**src/rtl/tl_pkg.sv**
```systemverilog
// Shared types and light encodings for the two-road traffic-light controller.
package tl_pkg;

    typedef enum logic [2:0] {
        NS_GREEN  = 3'd0,
        NS_YELLOW = 3'd1,
        ALL_RED_A = 3'd2,
        EW_GREEN  = 3'd3,
        EW_YELLOW = 3'd4,
        ALL_RED_B = 3'd5
    } tl_state_t;

    // {R,Y,G} one-hot lamp drive
    localparam logic [2:0] LIGHT_R = 3'b100;
    localparam logic [2:0] LIGHT_Y = 3'b010;
    localparam logic [2:0] LIGHT_G = 3'b001;

endpackage

```
**src/rtl/tl_dwell_timer.sv**
```systemverilog
// Tick-driven dwell counter for the traffic-light FSM.
// Counts timebase ticks, clears on request, and holds at limit-1 so the
// resting main-road green can wait indefinitely without wrapping.
module tl_dwell_timer #(
    parameter int CNT_W = 4
) (
    input  logic             clk,
    input  logic             reset,
    input  logic             tick,
    input  logic             clr,
    input  logic [CNT_W:0]   limit,
    output logic             done
);

    logic [CNT_W-1:0] cnt_q;
    logic [CNT_W-1:0] cnt_d;
    logic [CNT_W:0]   last_val;
    logic             at_last;

    // limit is one bit wider than the counter so a full 2**CNT_W dwell fits
    assign last_val = limit - {{CNT_W{1'b0}}, 1'b1};
    assign at_last  = ({1'b0, cnt_q} == last_val);
    assign done     = tick & at_last;

    // Next count: clear wins, otherwise advance on tick until the last value
    always_comb begin
        cnt_d = cnt_q;
        if (clr) begin
            cnt_d = '0;
        end else if (tick && !at_last) begin
            cnt_d = cnt_q + 1'b1;
        end
    end

    // Counter register
    always_ff @(posedge clk or negedge reset) begin
        if (!reset) begin
            cnt_q <= '0;
        end else begin
            cnt_q <= cnt_d;
        end
    end

endmodule

```
**src/rtl/traffic_light_ctrl.sv**
```systemverilog
// Two-road traffic-light Moore controller. Main road (NS) rests green; the
// side road (EW) is served only after a latched sensor request, with yellow
// and all-red clearance between greens. All dwells are counted in ticks.
//
//   state     | meaning
//   ----------+------------------------------------------------
//   NS_GREEN  | main road green, waits for min green + request
//   NS_YELLOW | main road yellow
//   ALL_RED_A | clearance before side road green
//   EW_GREEN  | side road green, fixed dwell
//   EW_YELLOW | side road yellow
//   ALL_RED_B | clearance before main road green
module traffic_light_ctrl
    import tl_pkg::*;
#(
    parameter int GREEN_TICKS  = 4,
    parameter int YELLOW_TICKS = 2,
    parameter int RED_TICKS    = 1,
    parameter int CNT_W        = 4
) (
    input  logic       clk,
    input  logic       reset,
    input  logic       tick,
    input  logic       sensor_ew,
    output logic [2:0] ns_light,
    output logic [2:0] ew_light,
    output logic [2:0] state_o,
    output logic       ew_req_o
);

    localparam logic [CNT_W:0] GREEN_LIM  = (CNT_W+1)'(GREEN_TICKS);
    localparam logic [CNT_W:0] YELLOW_LIM = (CNT_W+1)'(YELLOW_TICKS);
    localparam logic [CNT_W:0] RED_LIM    = (CNT_W+1)'(RED_TICKS);

    tl_state_t      state_q, state_d;
    logic           ew_req_q, ew_req_d;
    logic [2:0]     ns_light_q, ns_light_d;
    logic [2:0]     ew_light_q, ew_light_d;
    logic [CNT_W:0] dwell_limit;
    logic           dwell_done;
    logic           state_chg;

    // Dwell length for the state currently occupied
    always_comb begin
        case (state_q)
            NS_GREEN, EW_GREEN:    dwell_limit = GREEN_LIM;
            NS_YELLOW, EW_YELLOW:  dwell_limit = YELLOW_LIM;
            default:               dwell_limit = RED_LIM;
        endcase
    end

    tl_dwell_timer #(
        .CNT_W (CNT_W)
    ) u_dwell (
        .clk   (clk),
        .reset (reset),
        .tick  (tick),
        .clr   (state_chg),
        .limit (dwell_limit),
        .done  (dwell_done)
    );

    // Next state, request latch and registered light decode
    always_comb begin
        state_d = state_q;
        case (state_q)
            NS_GREEN:  if (dwell_done && (ew_req_q || sensor_ew)) state_d = NS_YELLOW;
            NS_YELLOW: if (dwell_done) state_d = ALL_RED_A;
            ALL_RED_A: if (dwell_done) state_d = EW_GREEN;
            EW_GREEN:  if (dwell_done) state_d = EW_YELLOW;
            EW_YELLOW: if (dwell_done) state_d = ALL_RED_B;
            ALL_RED_B: if (dwell_done) state_d = NS_GREEN;
            default:   state_d = NS_GREEN;
        endcase

        state_chg = (state_d != state_q);

        // the request being served is dropped as EW green starts; a sensor
        // hit on that same edge is considered already served
        if (state_chg && (state_d == EW_GREEN)) begin
            ew_req_d = 1'b0;
        end else begin
            ew_req_d = ew_req_q | sensor_ew;
        end

        // lights follow the state register exactly, decoded one edge early
        ns_light_d = LIGHT_R;
        ew_light_d = LIGHT_R;
        case (state_d)
            NS_GREEN:  ns_light_d = LIGHT_G;
            NS_YELLOW: ns_light_d = LIGHT_Y;
            EW_GREEN:  ew_light_d = LIGHT_G;
            EW_YELLOW: ew_light_d = LIGHT_Y;
            default: ;
        endcase
    end

    // State, request and light registers
    always_ff @(posedge clk or negedge reset) begin
        if (!reset) begin
            state_q    <= NS_GREEN;
            ew_req_q   <= 1'b0;
            ns_light_q <= LIGHT_G;
            ew_light_q <= LIGHT_R;
        end else begin
            state_q    <= state_d;
            ew_req_q   <= ew_req_d;
            ns_light_q <= ns_light_d;
            ew_light_q <= ew_light_d;
        end
    end

    assign ns_light = ns_light_q;
    assign ew_light = ew_light_q;
    assign state_o  = state_q;
    assign ew_req_o = ew_req_q;

endmodule

```
**config.mk**
```make
export PLATFORM = ihp-sg13g2
export DESIGN_NAME = traffic_light_ctrl
export DESIGN_NICKNAME = d
export VERILOG_FILES = /design/src/rtl/tl_pkg.sv /design/src/rtl/tl_dwell_timer.sv /design/src/rtl/traffic_light_ctrl.sv
export SDC_FILE = /design/constraint.sdc
export NUM_CORES = 1
export LEC_CHECK = 0
export ABC_AREA = 1
export BUFFER_PORTS_ARGS = -buffer_cell sg13g2_buf_2
export CORE_MARGIN = 20
export CORE_UTILIZATION = 25
export CTS_CLUSTER_SIZE = 8
export DETAILED_ROUTE_END_ITERATION = 8
export PLACE_DENSITY = 0.42
export SYNTH_ARGS = -nofsm -noshare
export SYNTH_HDL_FRONTEND = slang
export SYNTH_HIERARCHICAL = 1
export SYNTH_SLANG_ARGS = --single-unit
```
**constraint.sdc**
```tcl
create_clock -name clk -period 3.8 [get_ports clk]
set_input_delay 0.19 -clock clk [delete_from_list [all_inputs] [get_ports clk]]
set_output_delay 0.19 -clock clk [all_outputs]
set_load 0.02 [all_outputs]
```
# Word level (Yosys, flattened, before mapping)
# Cells that the tools add are included.
[word_totals]
regBits = 14
in_bits = 4
out_inout_bits = 10
wordCells = 42
[op_classes]
add_sub_neg = 2
eq_ne = 10
muxes = 13
bitwise_logic = 2
n_reduce_logical = 10
[ops]
columns = ["cell", "count"]
rows = [
  ["3-bit two-way mux", 6],
  ["3-bit one-hot mux with 2 select lines", 3],
  ["3-bit one-hot mux with 6 select lines", 1],
  ["3-bit by 2-bit equality test with 1-bit output, second input constant", 3],
  ["3-bit equality test, second input constant", 3],
  ["4-bit two-way mux", 2],
  ["3-bit by 1-bit equality test with 1-bit output, second input constant", 2],
  ["3-bit zero test", 2],
  ["4-bit by 5-bit equality test with 1-bit output", 1],
  ["4-bit by 1-bit adder with 4-bit output, second input constant", 1],
  ["2-bit OR reduction", 2],
  ["3-bit by 1-bit subtractor with 4-bit output, second input constant", 1],
  ["1-bit logical AND", 3],
  ["3-bit != test", 1],
  ["2-bit nonzero test", 1],
  ["1-bit bitwise AND", 1],
  ["1-bit zero test", 1],
  ["1-bit logical OR", 1],
  ["1-bit two-way mux", 1],
  ["1-bit bitwise OR", 1],
]

# Depth between registers and ports, before layout
# Gate-level depths: netlist (run 1).
[logic_depth]
word_depth = 12
depth_mapped = 22
ltp_nobuf = 22

# Hierarchy
# The synthesis (run 1) kept the hierarchy.
[by_module_without_submodules]
columns = ["mod", "n_inst", "cells_per_inst", "area_per_inst_um2", "seq_area_each_um2"]
rows = [
  ["traffic_light_ctrl", 1, 64, 932.6, 489.9],
  ["tl_dwell_timer", 1, 60, 671.3, 196.0],
]

# Worst setup path after synthesis (run 1)
# Ideal clock, no wire load.
[synth_timing]
kind = "register to register"
start = "register state_q[2] (netlist: state_o[2])"
end = "register u_dwell.cnt_q[0]"
setup_time_ns = 0.119
arrival_time_ns = 1.919
t_required_ns = 3.681
setup_slack_ns = 1.762
stages_incl_launch_ff = 20
path_buffers = 0
period_less_slack_ns = 2.038
cell_sequence = "dfrbpq_1 inv_1 nor3_1 or2_1 xor2_1 nand2_1 nand2_1 nor2b_2 nand2_2 nor2b_1 inv_1 nand3_1 nand2_1 nor2_1 nand2_1 nand2_1 nand2_1 inv_2 nand4_1 nand2_1"
[synth_between]
elab_chain_len = 11
elab_cells_between_ends = 25
classes_between = "1 x add/sub; 7 x eq/ne; 9 x mux; 1 x bitwise; 7 x reduce/logical"
[synth_lines]
columns = ["item", "line_no", "text"]
rows = [
  ["from (decl)", "traffic_light_ctrl.sv:35", "tl_state_t state_q, state_d;"],
  ["from (signal assigned)", "traffic_light_ctrl.sv:106", "state_q <= state_d;"],
  ["3-bit equality test, or another cell as far along", "traffic_light_ctrl.sv:45", "case (state_q)"],
  ["2-bit OR reduction", "traffic_light_ctrl.sv:45", ""],
  ["3-bit one-hot mux with 2 select lines *", "traffic_light_ctrl.sv:45", ""],
  ["named net dwell_limit[1]", "traffic_light_ctrl.sv:39", "logic [CNT_W:0] dwell_limit;"],
  ["3-bit by 1-bit subtractor with 4-bit output *", "tl_dwell_timer.sv:21", "assign last_val = limit - {{CNT_W{1'b0}}, 1'b1};"],
  ["4-bit by 5-bit equality test with 1-bit output *", "tl_dwell_timer.sv:22", "assign at_last = ({1'b0, cnt_q} == last_val);"],
  ["1-bit bitwise AND *", "tl_dwell_timer.sv:23", "assign done = tick & at_last;"],
  ["named net dwell_done", "traffic_light_ctrl.sv:40", "logic dwell_done;"],
  ["1-bit logical AND", "traffic_light_ctrl.sv:67", "NS_GREEN: if (dwell_done && (ew_req_q || sensor_ew)) state_d = NS_YELLOW;"],
  ["3-bit two-way mux", "traffic_light_ctrl.sv:67", ""],
  ["3-bit one-hot mux with 6 select lines *", "traffic_light_ctrl.sv:66", "case (state_q)"],
  ["named net state_d[0]", "traffic_light_ctrl.sv:35", ""],
  ["3-bit != test *", "traffic_light_ctrl.sv:76", "state_chg = (state_d != state_q);"],
  ["named net state_chg", "traffic_light_ctrl.sv:41", "logic state_chg;"],
  ["4-bit two-way mux or 2-bit nonzero test (tied branches)", "--", ""],
  ["to (signal assigned)", "tl_dwell_timer.sv:40", "cnt_q <= cnt_d;"],
  ["to (decl)", "tl_dwell_timer.sv:15", "logic [CNT_W-1:0] cnt_q;"],
]
# The timed path passes the listed nets; every way through them passes the cells marked *.
# A chain may end at the register's enable or synchronous reset.

# Worst setup path after layout (run 1)
[layout_timing]
start = "register state_q[0] (netlist: state_o[0])"
end = "register u_dwell.cnt_q[0]"
# The elaborated chain is that of the path after synthesis.

==> results of run 1 <==
==> through the flow <==
stage                      util  instances  worst slack (ns)  hold WS (ns)  total power [mW]
after global placement    0.289        142              1.31         0.312             0.590
after detailed placement  0.289        142              1.29         0.328             0.590
after global routing      0.296        145             0.948         0.220             0.696
final                     0.296        145              1.31         0.207             0.641
after floorplan               -        127              1.76         0.284             0.523
after CTS                 0.296        145              1.27         0.205             0.648
==> flip-flops by register name (all words and copies together) (netlist names) <==
name / cells
ew_light: 3
ew_req_o: 1
ns_light: 3
state_o: 3
u_dwell/cnt_q: 4
==> layer usage <==
layer,vias to the layer above,track usage
Metal5,-,0
Metal4,0,0
Metal3,2,0.0418
Metal2,327,0.0686
Metal1,431,-
==> layout by cell type (no fill, tap or decap) <==
cell      instances
tielo             4
nor2_1           14
nand3_1           9
o21ai_1           1
nor3_1            5
xor2_1            1
inv_4             1
nor2b_2           2
a22oi_1           1
inv_2             2
buf_1             3
a21oi_1           5
nand4_1           3
or2_1             1
nand2_2           4
nand2_1          26
dfrbpq_1         14
nor2_2            4
buf_2            13
inv_1            19
buf_4             3
xnor2_1           3
nand2b_1          4
nor2b_1           3
==> cells by family after synthesis <==
family	Yosys count
xor+xnor	4
compound gates	7
flops	14
simple gates	75
buf+inv	23
other cells	1
==> cell type report <==
cell class              count  area [sq um]
fillers                   435          4240
inverters                  22           129
clock buffers               3          43.5
multi-input cells          86           758
repair buffers             16           140
flip-flops and latches     14           686
tie cells                   4          29.0
==> critical path, delay by kind of cell, from the launching register on <==
family,cells,cell delay (ns)
simple gates,15,1.55
xor+xnor,1,0.13
buf+inv,4,0.47
flops,1,0.21
==> cells in the mapped netlist <==
cell      instances
inv_1            19
nor3_1            5
o21ai_1           1
nand4_1           3
dfrbpq_1         14
nand2_2           4
a21oi_1           5
a22oi_1           1
nor2b_1           3
inv_4             1
xor2_1            1
nor2b_2           2
nand2_1          26
inv_2             2
nand2b_1          4
nor2_2            4
or2_1             1
buf_8             1
xnor2_1           3
tielo             1
nand3_1           9
nor2_1           14
==> report_power, final <==
part	switching (mW)	internal, mW	total [mW]
clock network	0.0282	0.0291	0.0575
logic	0.175	0.113	0.289
registers	0.0228	0.272	0.295
total	0.226	0.415	0.641
==> worst min path at each step <==
stage | endpoint | slack [ns] | cells after the start
after CTS | ew_req_o | 0.20 | 3
after detailed placement | u_dwell/cnt_q[3] | 0.33 | 2
after global placement | u_dwell/cnt_q[3] | 0.31 | 2
after floorplan | u_dwell/cnt_q[3] | 0.28 | 2
after global routing | u_dwell/cnt_q[3] | 0.22 | 3
final | ew_req_o | 0.21 | 3
==> summary.md, run 1 <==
| Metric | Value |
|---|---|
| Via Count | `760` |
| Worst-path clk slew | `~0.05 ns` |
| Detailed-router iteration count before antenna repair | `4` |
| Tcrit/Tclk final | `0.654` |
| Initial antenna violation count | `0` |
| Yosys warning count | `4` |
| Crit Path Class | `register to register` |
| ANT nets after route | `0` |
| Largest area contributor in the netlist | `dfrbpq_1` |
| Number of synthesized register bits | `14` |
| Initial DRC Count | `24` |
| Final hold vios | `0` |
| Routed len/inst | `between 15 and 20 microns` |
| Die area | `approximately 0.014 sq mm` |
| Syn Inst Count | `approximately 120` |
| CTS Sinks | `14` |
| Max-fanout violation count | `0` |
| Critical path startpoint category | `register` |
| Core area | `0.00602 sq mm` |
| Die W | `roughly 120 microns` |
| Synthesized cell area | `0.00160 sq mm` |
| Pwr dens | `359 mW/mm^2` |
| Htree depth | `1` |
| Initial Util | `0.266` |
| Skew-Pair Late Insertion Delay | `between 0.15 and 0.2 ns` |
| Hold_buf cts | `0` |
| Setup TNS | `0 ns` |
| Slowest cell on the critical path | `nor2b_1` |
| End point of the critical path | `u_dwell/cnt_q[0]` |
| I/O pins | `14` |
| Detailed-route DRC error count | `0` |
| Drt total wl | `around 2600 microns` |
| Fin area | `roughly 0.0018 sq mm` |
| Worst relative slew slack | `0.882` |
| Num rows | `20` |
| Worst setup EP type | `register` |
| CP cell instances | `buf_1, inv_4, nor3_1, or2_1, xor2_1, nand2_1, nand2_1, nor2b_2, nand2_2, nor2b_1, inv_1, nand3_1, nand2_1, nor2_1, nand2_1, nand2_1, nand2_1, inv_2, nand4_1, nand2_1` |
| Synth cell types | `22` |
| Setup bufs post-CTS | `0` |
| Mux cell area share after synthesis | `0` |
| Slew @ Worst Pin | `a little under 0.3 ns` |
| CP Max Fanout | `8` |
| RSZ-0062 raised after global routing | `false` |
| Top-area cell type share of the netlist area | `0.428` |
| WL Metal2 | `between 1000 and 1500 microns` |
| Top Layer Used | `Metal4` |
| Setup violations, final | `0` |
| CP peak stage delay | `0.25 ns` |
| Num CTS Buffers | `3` |
| Synth area leaders | `dfrbpq_1, nand2_1, inv_1` |
| Flop2flop setup slack | `around 1.3 ns` |
| Hold_sp | `sensor_ew` |
| Area after DPL | `about 0.0017 sq mm` |
| Max_cap viols | `0` |
| Crit-path most repeated cell | `nand2_1` |
| Worst r2r src | `state_o[0]` |
| Vias in the first global route | `about 740` |
| Layout area overhead | `11.3%` |
| WP data arrival | `between 2 and 3 ns` |
| Grt ovf | `0` |
| Nets | `between 150 and 200` |
| Worst R2R End | `u_dwell/cnt_q[0]` |
| Worst hold path type | `input port to register` |
| Clk_skew | `slightly below 0.002 ns` |
| Metal3 routed WL | `1150 microns` |
| DR WL Metal4 | `~11 microns` |
| Simple-gate portion of the synthesized area | `0.396` |
| Xor and xnor area share after synthesis | `0.0362` |
| Resize count post-CTS | `0` |
| Worst EP required | `roughly 3.9 ns` |
| P_leak | `266 nW` |
| Largest net degree at the start of global routing | `9` |
| Tot GR Track Use | `0.0268` |
| Tapcell count | `0` |
| VDD IR-drop max | `around 0.0015 V` |
| Fmax | `0.402 GHz` |
| Max Slew Vio Count | `0` |
| DR vias/cell | `5.24` |
| Share of layout cells above drive strength 1 | `0.200` |
| Max Buffers Root-to-Sink | `2` |
| Largest family of logic cells by synthesized area | `simple AND/OR/NAND/NOR gates` |
| Die Ht | `120 microns` |
| First-pass GRT wire length | `~4400 microns` |
| FF-to-FF path depth | `20` |
| IO Port Bufs | `13` |
| Compound-gate portion of the synthesized area | `0.0407` |
| Status | `complete, no violations` |
| Post-DP HPWL | `2150 microns` |
| Seq/Total Area, Yosys | `0.428` |
| TritonCTS clock tree | `built` |
| Number of antenna diodes | `0` |
| CTS root buf | `buf_4` |
| Min cycle time layout | `about 2.5 ns` |
| Syn_area_per_cell | `between 10 and 15 sq um` |
| Critical Path Start | `state_o[0]` |
| Routability cong. | `0.453` |
Note: power is estimated with default switching activity, not from simulation.
==> run 2: changes to the inputs <==
--- a/config.mk
+++ b/config.mk
@@ -11,7 +11,7 @@
 export CORE_UTILIZATION = 25
 export CTS_CLUSTER_SIZE = 8
 export DETAILED_ROUTE_END_ITERATION = 8
-export PLACE_DENSITY = 0.42
+export PLACE_DENSITY = 0.43
 export SYNTH_ARGS = -nofsm -noshare
 export SYNTH_HDL_FRONTEND = slang
 export SYNTH_HIERARCHICAL = 1
==> constraint.sdc (replaced) <==
create_clock -name clk -period 2.05 [get_ports clk]
set_input_delay 0.1025 -clock clk [delete_from_list [all_inputs] [get_ports clk]]
set_output_delay 0.1025 -clock clk [all_outputs]
set_load 0.02 [all_outputs]
==> summary.md, run 2 (synthesized netlist as in run 1, its figures left out) <==
| Metric | Value |
|---|---|
| Setup violations, final | `0 (unchanged)` |
| Status | `complete, no violations` |
| Net Sw Power | `0.449 mW (+99%)` |
| First-pass GRT wire length | `4370 microns (unchanged)` |
| P_leak | `260 nW (-2.2%)` |
| Die W | `120 microns (unchanged)` |
| Pwr dens | `657 mW/mm^2 (+83%)` |
| Tot GR Track Use | `0.0273 (+0.000505)` |
| Logic pwr share | `0.460 (+0.010)` |
| Flop2flop setup slack | `0.17 ns (-1.15 ns)` |
| Layout area overhead | `19.0%` |
| Initial DRC Count | `31 (+29%)` |
| Final hold vios | `0 (unchanged)` |
| Worst hold path type | `input port to register` |
| Clock network fraction of design power | `0.085 (-0.005)` |
| Routed len/inst | `18.5 microns (+3.1%)` |
| Worst EP required | `2.11 ns (-1.75 ns)` |
| Max_cap viols | `0 (unchanged)` |
| Num rows | `20 (unchanged)` |
| CTS Sinks | `14 (unchanged)` |
| VDD IR-drop max | `0.00173 V (+17%)` |
| Fillers | `431 (-0.92%)` |
| Critical Path Start | `state_o[0]` |
| CP peak stage delay | `0.26 ns (about the same)` |
| Crit path depth | `23 (+15%)` |
| Switching part of the total power | `0.359 (+0.00547)` |
| Worst r2r src | `state_o[0]` |
| Clk_skew | `0.00194 ns (-0.0000284 ns)` |
| Via Count | `791 (+4.1%)` |
| CP cell instances | `inv_4, nor2_2, nand2_1, nand2b_1, inv_2, xnor2_1, nand2_1, nand2_1, nor2b_2, nand2_2, nor2b_2, buf_2, nor2b_1, nand2_1, nand2_1, nor2_2, nand2_1, nand2_1, nand2_2, inv_4, nand2_2, nand2_1, nand2_1` |
| Crit-path most repeated cell | `nand2_1` |
| Number of antenna diodes | `0 (unchanged)` |
| Most common cell after layout, fill and taps aside | `nand2_1` |
| Vias in the first global route | `793 (+7.5%)` |
| DR vias/cell | `5.14 (-2.0%)` |
| Nets | `160 (+6.0%)` |
| CP Max Fanout | `7 (-1)` |
| WP data arrival | `1.94 ns (-0.61 ns)` |
| CTS root buf | `buf_4` |
| Tcrit/Tclk final | `0.919 (+0.265)` |
| Skew-Pair Late Insertion Delay | `0.17 ns (about the same)` |
| Drt total wl | `2850 microns (+9.5%)` |
| TritonCTS clock tree | `built` |
| Setup TNS | `0 ns (unchanged)` |
| Max reg flops | `4 (unchanged)` |
| Critical path startpoint category | `register` |
| Int Power | `0.804 mW (+94%)` |
| I/O pins | `14 (unchanged)` |
| Grt ovf | `0 (unchanged)` |
| Worst-path clk slew | `0.05 ns (about the same)` |
| Htree depth | `1 (unchanged)` |
| Max Buffers Root-to-Sink | `2 (unchanged)` |
| Detailed-route DRC error count | `0 (unchanged)` |
| WHS Path Cells | `3 (unchanged)` |
| Worst setup EP type | `register` |
| CP top delay family | `simple AND/OR/NAND/NOR gates` |
| ANT nets after route | `0 (unchanged)` |
| Tapcell count | `0 (unchanged)` |
| Die Ht | `120 microns (unchanged)` |
| Min cycle time layout | `1.88 ns (-0.603 ns)` |
| End point of the critical path | `u_dwell/cnt_q[1]` |
| Post-layout power | `1.25 mW (+95%)` |
| WP buf/inv | `4 (unchanged)` |
| Initial Util | `0.266 (unchanged)` |
| Die area | `0.0144 sq mm (unchanged)` |
| Crit Path Class | `register to register` |
| Worst relative slew slack | `0.914 (+0.0323)` |
| Fmax | `0.531 GHz (+32%)` |
| Sequential share of power | `0.454 (-0.006)` |
| Slew @ Worst Pin | `0.215 ns (-0.0809 ns)` |
| Most frequent cells in the layout | `nand2_1, inv_1, buf_2` |
| Initial antenna violation count | `0 (unchanged)` |
| Multi-input logic area | `802 sq um (+5.7%)` |
| IO Port Bufs | `13 (unchanged)` |
| Post-DP HPWL | `2220 microns (+3.2%)` |
| Max-fanout violation count | `0 (unchanged)` |
| Routability cong. | `0.453 (unchanged)` |
| Slowest cell on the critical path | `dfrbpq_2` |
| Max Slew Vio Count | `0 (unchanged)` |
| Num CTS Buffers | `3 (unchanged)` |
| Worst R2R End | `u_dwell/cnt_q[1]` |
| Share of layout cells above drive strength 1 | `0.286 (+0.0857)` |
| Core area | `0.00602 sq mm (unchanged)` |
| Sequential cell area | `691 sq um (+0.79%)` |
| Detailed-router iteration count before antenna repair | `4 (unchanged)` |
| FF-to-FF path depth | `23 (+15%)` |
| Biggest register | `u_dwell/cnt_q` |
| Largest net degree at the start of global routing | `9 (unchanged)` |
[run 2: changes by cell type in the layout (fill, tap and decap cells not counted), moves of 3 or more]
cell,previous run,this run
buf_1,3,10
dfrbpq_1,14,11
dfrbpq_2,0,3
nor3_1,5,2
nor3_2,0,3
[run 2: worst min-delay path by stage]
| stage | end | slack (ns) | start |
|---|---|---|---|
| floorplan | ew_light[0] | 0.20 | reset |
| global placement | ew_req_o | 0.29 | sensor_ew |
| detailed placement | ew_req_o | 0.30 | sensor_ew |
| CTS | ew_req_o | 0.11 | sensor_ew |
| global route | ew_req_o | 0.12 | sensor_ew |
| finish | ew_req_o | 0.11 | sensor_ew |
[run 2: timing repair]
item | 4_1_cts | 5_1_grt
pin swaps | 0 | 2
setup endpoints to repair | 4 | 8
resized for setup | 2 | 14
setup buffers | 0 | 2
hold endpoints to repair | 0 | 0
hold buffers | 0 | 0
[run 2: tightest hold or removal path, delay by kind of cell]
kind	cells	cell delay [ns]
buffers and inverters	1	0.05
AND/OR/NAND/NOR	1	0.04
AO/OA/AOI/OAI	1	0.04
[run 2: layer usage]
metal | up-vias | GRT usage | routed length (microns)
Metal5 | - | 0 | 0
Metal1 | 449 | - | -
Metal4 | 0 | 0 | 33
Metal3 | 8 | 0.0418 | 1150
Metal2 | 334 | 0.0709 | 1670
[run 2: layout make-up]
type                    instances  share of cell area
multi-input cells              86               0.420
flip-flops and latches         14               0.362
repair buffers                 25               0.109
inverters                      22              0.0703
clock buffers                   3              0.0228
tie cells                       4              0.0152
[run 2: per-stage QoR]
step           hold slack, ns  worst slack (ns)  area (sq um)  std cells   util
6_report                0.115             0.166          1910        154  0.317
5_1_grt                 0.120          -0.00620          1910        154  0.317
4_1_cts                 0.115           0.00776          1840        152  0.306
3_5_place_dp            0.296            -0.130          1790        149  0.298
3_3_place_gp            0.295           -0.0712          1790        149  0.298
2_1_floorplan           0.200            0.0121          1630        127      -
[run 2: power by group through the flow]
| stage | clock (mW) | combinational, mW | sequential [mW] |
|---|---|---|---|
| after CTS | 0.112 | 0.547 | 0.564 |
| final | 0.107 | 0.577 | 0.570 |
| after detailed placement | 0 | 0.548 | 0.565 |
| after floorplan | 0 | 0.395 | 0.574 |
| after global routing | 0.122 | 0.648 | 0.580 |
| after global placement | 0 | 0.538 | 0.566 |
==> run 3: changes to the inputs <==
--- a/config.mk
+++ b/config.mk
@@ -9,6 +9,7 @@
 export BUFFER_PORTS_ARGS = -buffer_cell sg13g2_buf_2
 export CORE_MARGIN = 20
 export CORE_UTILIZATION = 25
+export CTS_BUF_LIST = sg13g2_buf_16
 export CTS_CLUSTER_SIZE = 8
 export DETAILED_ROUTE_END_ITERATION = 8
 export PLACE_DENSITY = 0.43
==> summary.md, run 3 (synthesized netlist as in run 1, its figures left out) <==
| Metric | Value |
|---|---|
| Initial DRC Count | `30 (-3.2%)` |
| Layout area overhead | `24.3%` |
| Max reg flops | `4 (unchanged)` |
| Worst EP required | `2.05 ns (-0.06 ns)` |
| Die Ht | `120 microns (unchanged)` |
| Most common cell after layout, fill and taps aside | `nand2_1` |
| Fmax | `0.538 GHz (+1.3%)` |
| Pwr dens | `715 mW/mm^2 (+8.9%)` |
| Worst hold path type | `input port to register` |
| Initial antenna violation count | `0 (unchanged)` |
| Final hold vios | `0 (unchanged)` |
| Drt total wl | `2840 microns (-0.14%)` |
| Status | `complete, no violations` |
| Final worst slack | `0.191 ns (+0.0249 ns)` |
| CP cell instances | `inv_4, nor2_2, nand2_1, nand2b_1, inv_2, xnor2_1, nand2_1, nand2_1, nor2b_2, nand2_2, nor2b_2, buf_2, nor2b_1, nand2_1, nand2_1, nor2_1, nand2_1, nand2_1, nand2_2, inv_4, nand2_2, nand2_1, nand2_1` |
| Initial Util | `0.266 (unchanged)` |
| Critical path startpoint category | `register` |
| Routability cong. | `0.453 (unchanged)` |
| VDD IR-drop max | `0.00307 V (+77%)` |
| Metal3 routed WL | `1140 microns (-0.44%)` |
| Tapcell count | `0 (unchanged)` |
| Setup TNS | `0 ns (unchanged)` |
| IO Port Bufs | `13 (unchanged)` |
| Worst slack, placed | `-0.130 ns (unchanged)` |
| P_leak | `257 nW (-1.1%)` |
| Die area | `0.0144 sq mm (unchanged)` |
| Via Count | `781 (-1.3%)` |
| Core area | `0.00602 sq mm (unchanged)` |
| Clk_skew | `0.000552 ns (-0.00139 ns)` |
| Skew-Pair Late Insertion Delay | `0.12 ns (-0.05 ns)` |
| Routed len/inst | `18.5 microns (-0.14%)` |
| Max Slew Vio Count | `0 (unchanged)` |
| Max_cap viols | `0 (unchanged)` |
| Worst-path clk slew | `0.02 ns (-0.03 ns)` |
| First-pass GRT wire length | `4380 microns (+0.16%)` |
| Biggest register | `u_dwell/cnt_q` |
| ANT nets after route | `0 (unchanged)` |
| Detailed-route DRC error count | `0 (unchanged)` |
| Tot GR Track Use | `0.0274 (+0.0000722)` |
| Crit Path Class | `register to register` |
| Fillers | `429 (-0.46%)` |
| Worst relative slew slack | `0.914 (about the same)` |
| Share of layout cells above drive strength 1 | `0.273 (-0.0130)` |
| Min cycle time layout | `1.86 ns (-0.0249 ns)` |
| CP Max Fanout | `7 (unchanged)` |
| Nets | `160 (unchanged)` |
| Slowest cell on the critical path | `dfrbpq_2` |
| Setup violations, final | `0 (unchanged)` |
| Max-fanout violation count | `0 (unchanged)` |
| Detailed-router iteration count before antenna repair | `3 (-1)` |
| Crit-path most repeated cell | `nand2_1` |
| Vias in the first global route | `793 (unchanged)` |
| Largest net degree at the start of global routing | `9 (unchanged)` |
| Post-layout power | `1.43 mW (+14%)` |
| Worst setup EP type | `register` |
| Number of antenna diodes | `0 (unchanged)` |
| Htree depth | `1 (unchanged)` |
| Grt ovf | `0 (unchanged)` |
| Num rows | `20 (unchanged)` |
| Die W | `120 microns (unchanged)` |
| TritonCTS clock tree | `built` |
| CTS Sinks | `14 (unchanged)` |
| DR WL Metal4 | `8 microns (-76%)` |
| Post-DP HPWL | `2220 microns (unchanged)` |
| WP data arrival | `1.86 ns (-0.08 ns)` |
| CTS root buf | `buf_16` |
| Hold_buf cts | `0 (unchanged)` |
| Max Buffers Root-to-Sink | `2 (unchanged)` |
| WL Metal2 | `1690 microns (+1.5%)` |
| DR vias/cell | `5.07 (-1.3%)` |
| Num CTS Buffers | `3 (unchanged)` |
| Slew @ Worst Pin | `0.214 ns (-0.000670 ns)` |
| Most frequent cells in the layout | `nand2_1, inv_1, buf_2` |
| Hold Worst Slack | `0.169 ns (+0.0540 ns)` |
| Tcrit/Tclk final | `0.907 (-0.0122)` |
| CP peak stage delay | `0.24 ns (-0.02 ns)` |
| I/O pins | `14 (unchanged)` |
-- run 3: per-layer routing --
metal,track usage,vias up,share of wire
Metal1,-,451,-
Metal3,0.0418,4,0.40
Metal2,0.0713,326,0.60
Metal5,0,-,0
Metal4,0,0,0.0028
-- run 3: power by group --
| part | switching (mW) | internal [mW] |
|---|---|---|
| Clock | 0.0717 | 0.213 |
| Combinational | 0.331 | 0.238 |
| Sequential | 0.0609 | 0.511 |
-- run 3: final timing paths --
check                                      start               end  slack, ns  depth (start not counted)
worst max-delay path                  state_o[0]  u_dwell/cnt_q[1]       0.19                         23
worst max register to register        state_o[0]  u_dwell/cnt_q[1]       0.19                         23
min in group asynchronous                  reset  u_dwell/cnt_q[3]       0.22                          1
worst min-delay path                   sensor_ew          ew_req_o       0.17                          3
worst min register to register  u_dwell/cnt_q[3]  u_dwell/cnt_q[3]       0.32                          2
max in group asynchronous                  reset        state_o[2]       1.54                          2
-- run 3: critical path: cells and delay by family (launching register included) --
| family | cells | cell delay, ns |
|---|---|---|
| buf+inv | 4 | 0.27 |
| simple gates | 18 | 1.14 |
| xor+xnor | 1 | 0.09 |
| flops | 1 | 0.24 |
-- run 3: through the flow --
stage               instances  area (sq um)  utilization
CTS                       152          1930        0.321
detailed placement        149          1790        0.298
global route              154          1990        0.331
global placement          149          1790        0.298
floorplan                 127          1630            -
finish                    154          1990        0.331
-- run 3: layout make-up --
class | instances | area [sq um] | share of cell area
repair buffers | 25 | 209 | 0.105
inverters | 22 | 134 | 0.0673
tie cells | 4 | 29.0 | 0.0146
flip-flops and latches | 14 | 691 | 0.347
multi-input cells | 86 | 795 | 0.399
clock buffers | 3 | 136 | 0.0682
-- run 3: what timing repair did --
item | in CTS | in global routing
setup endpoints to repair | 4 | 8
resized for setup | 2 | 12
pin swaps | 1 | 2
setup buffers | 0 | 2
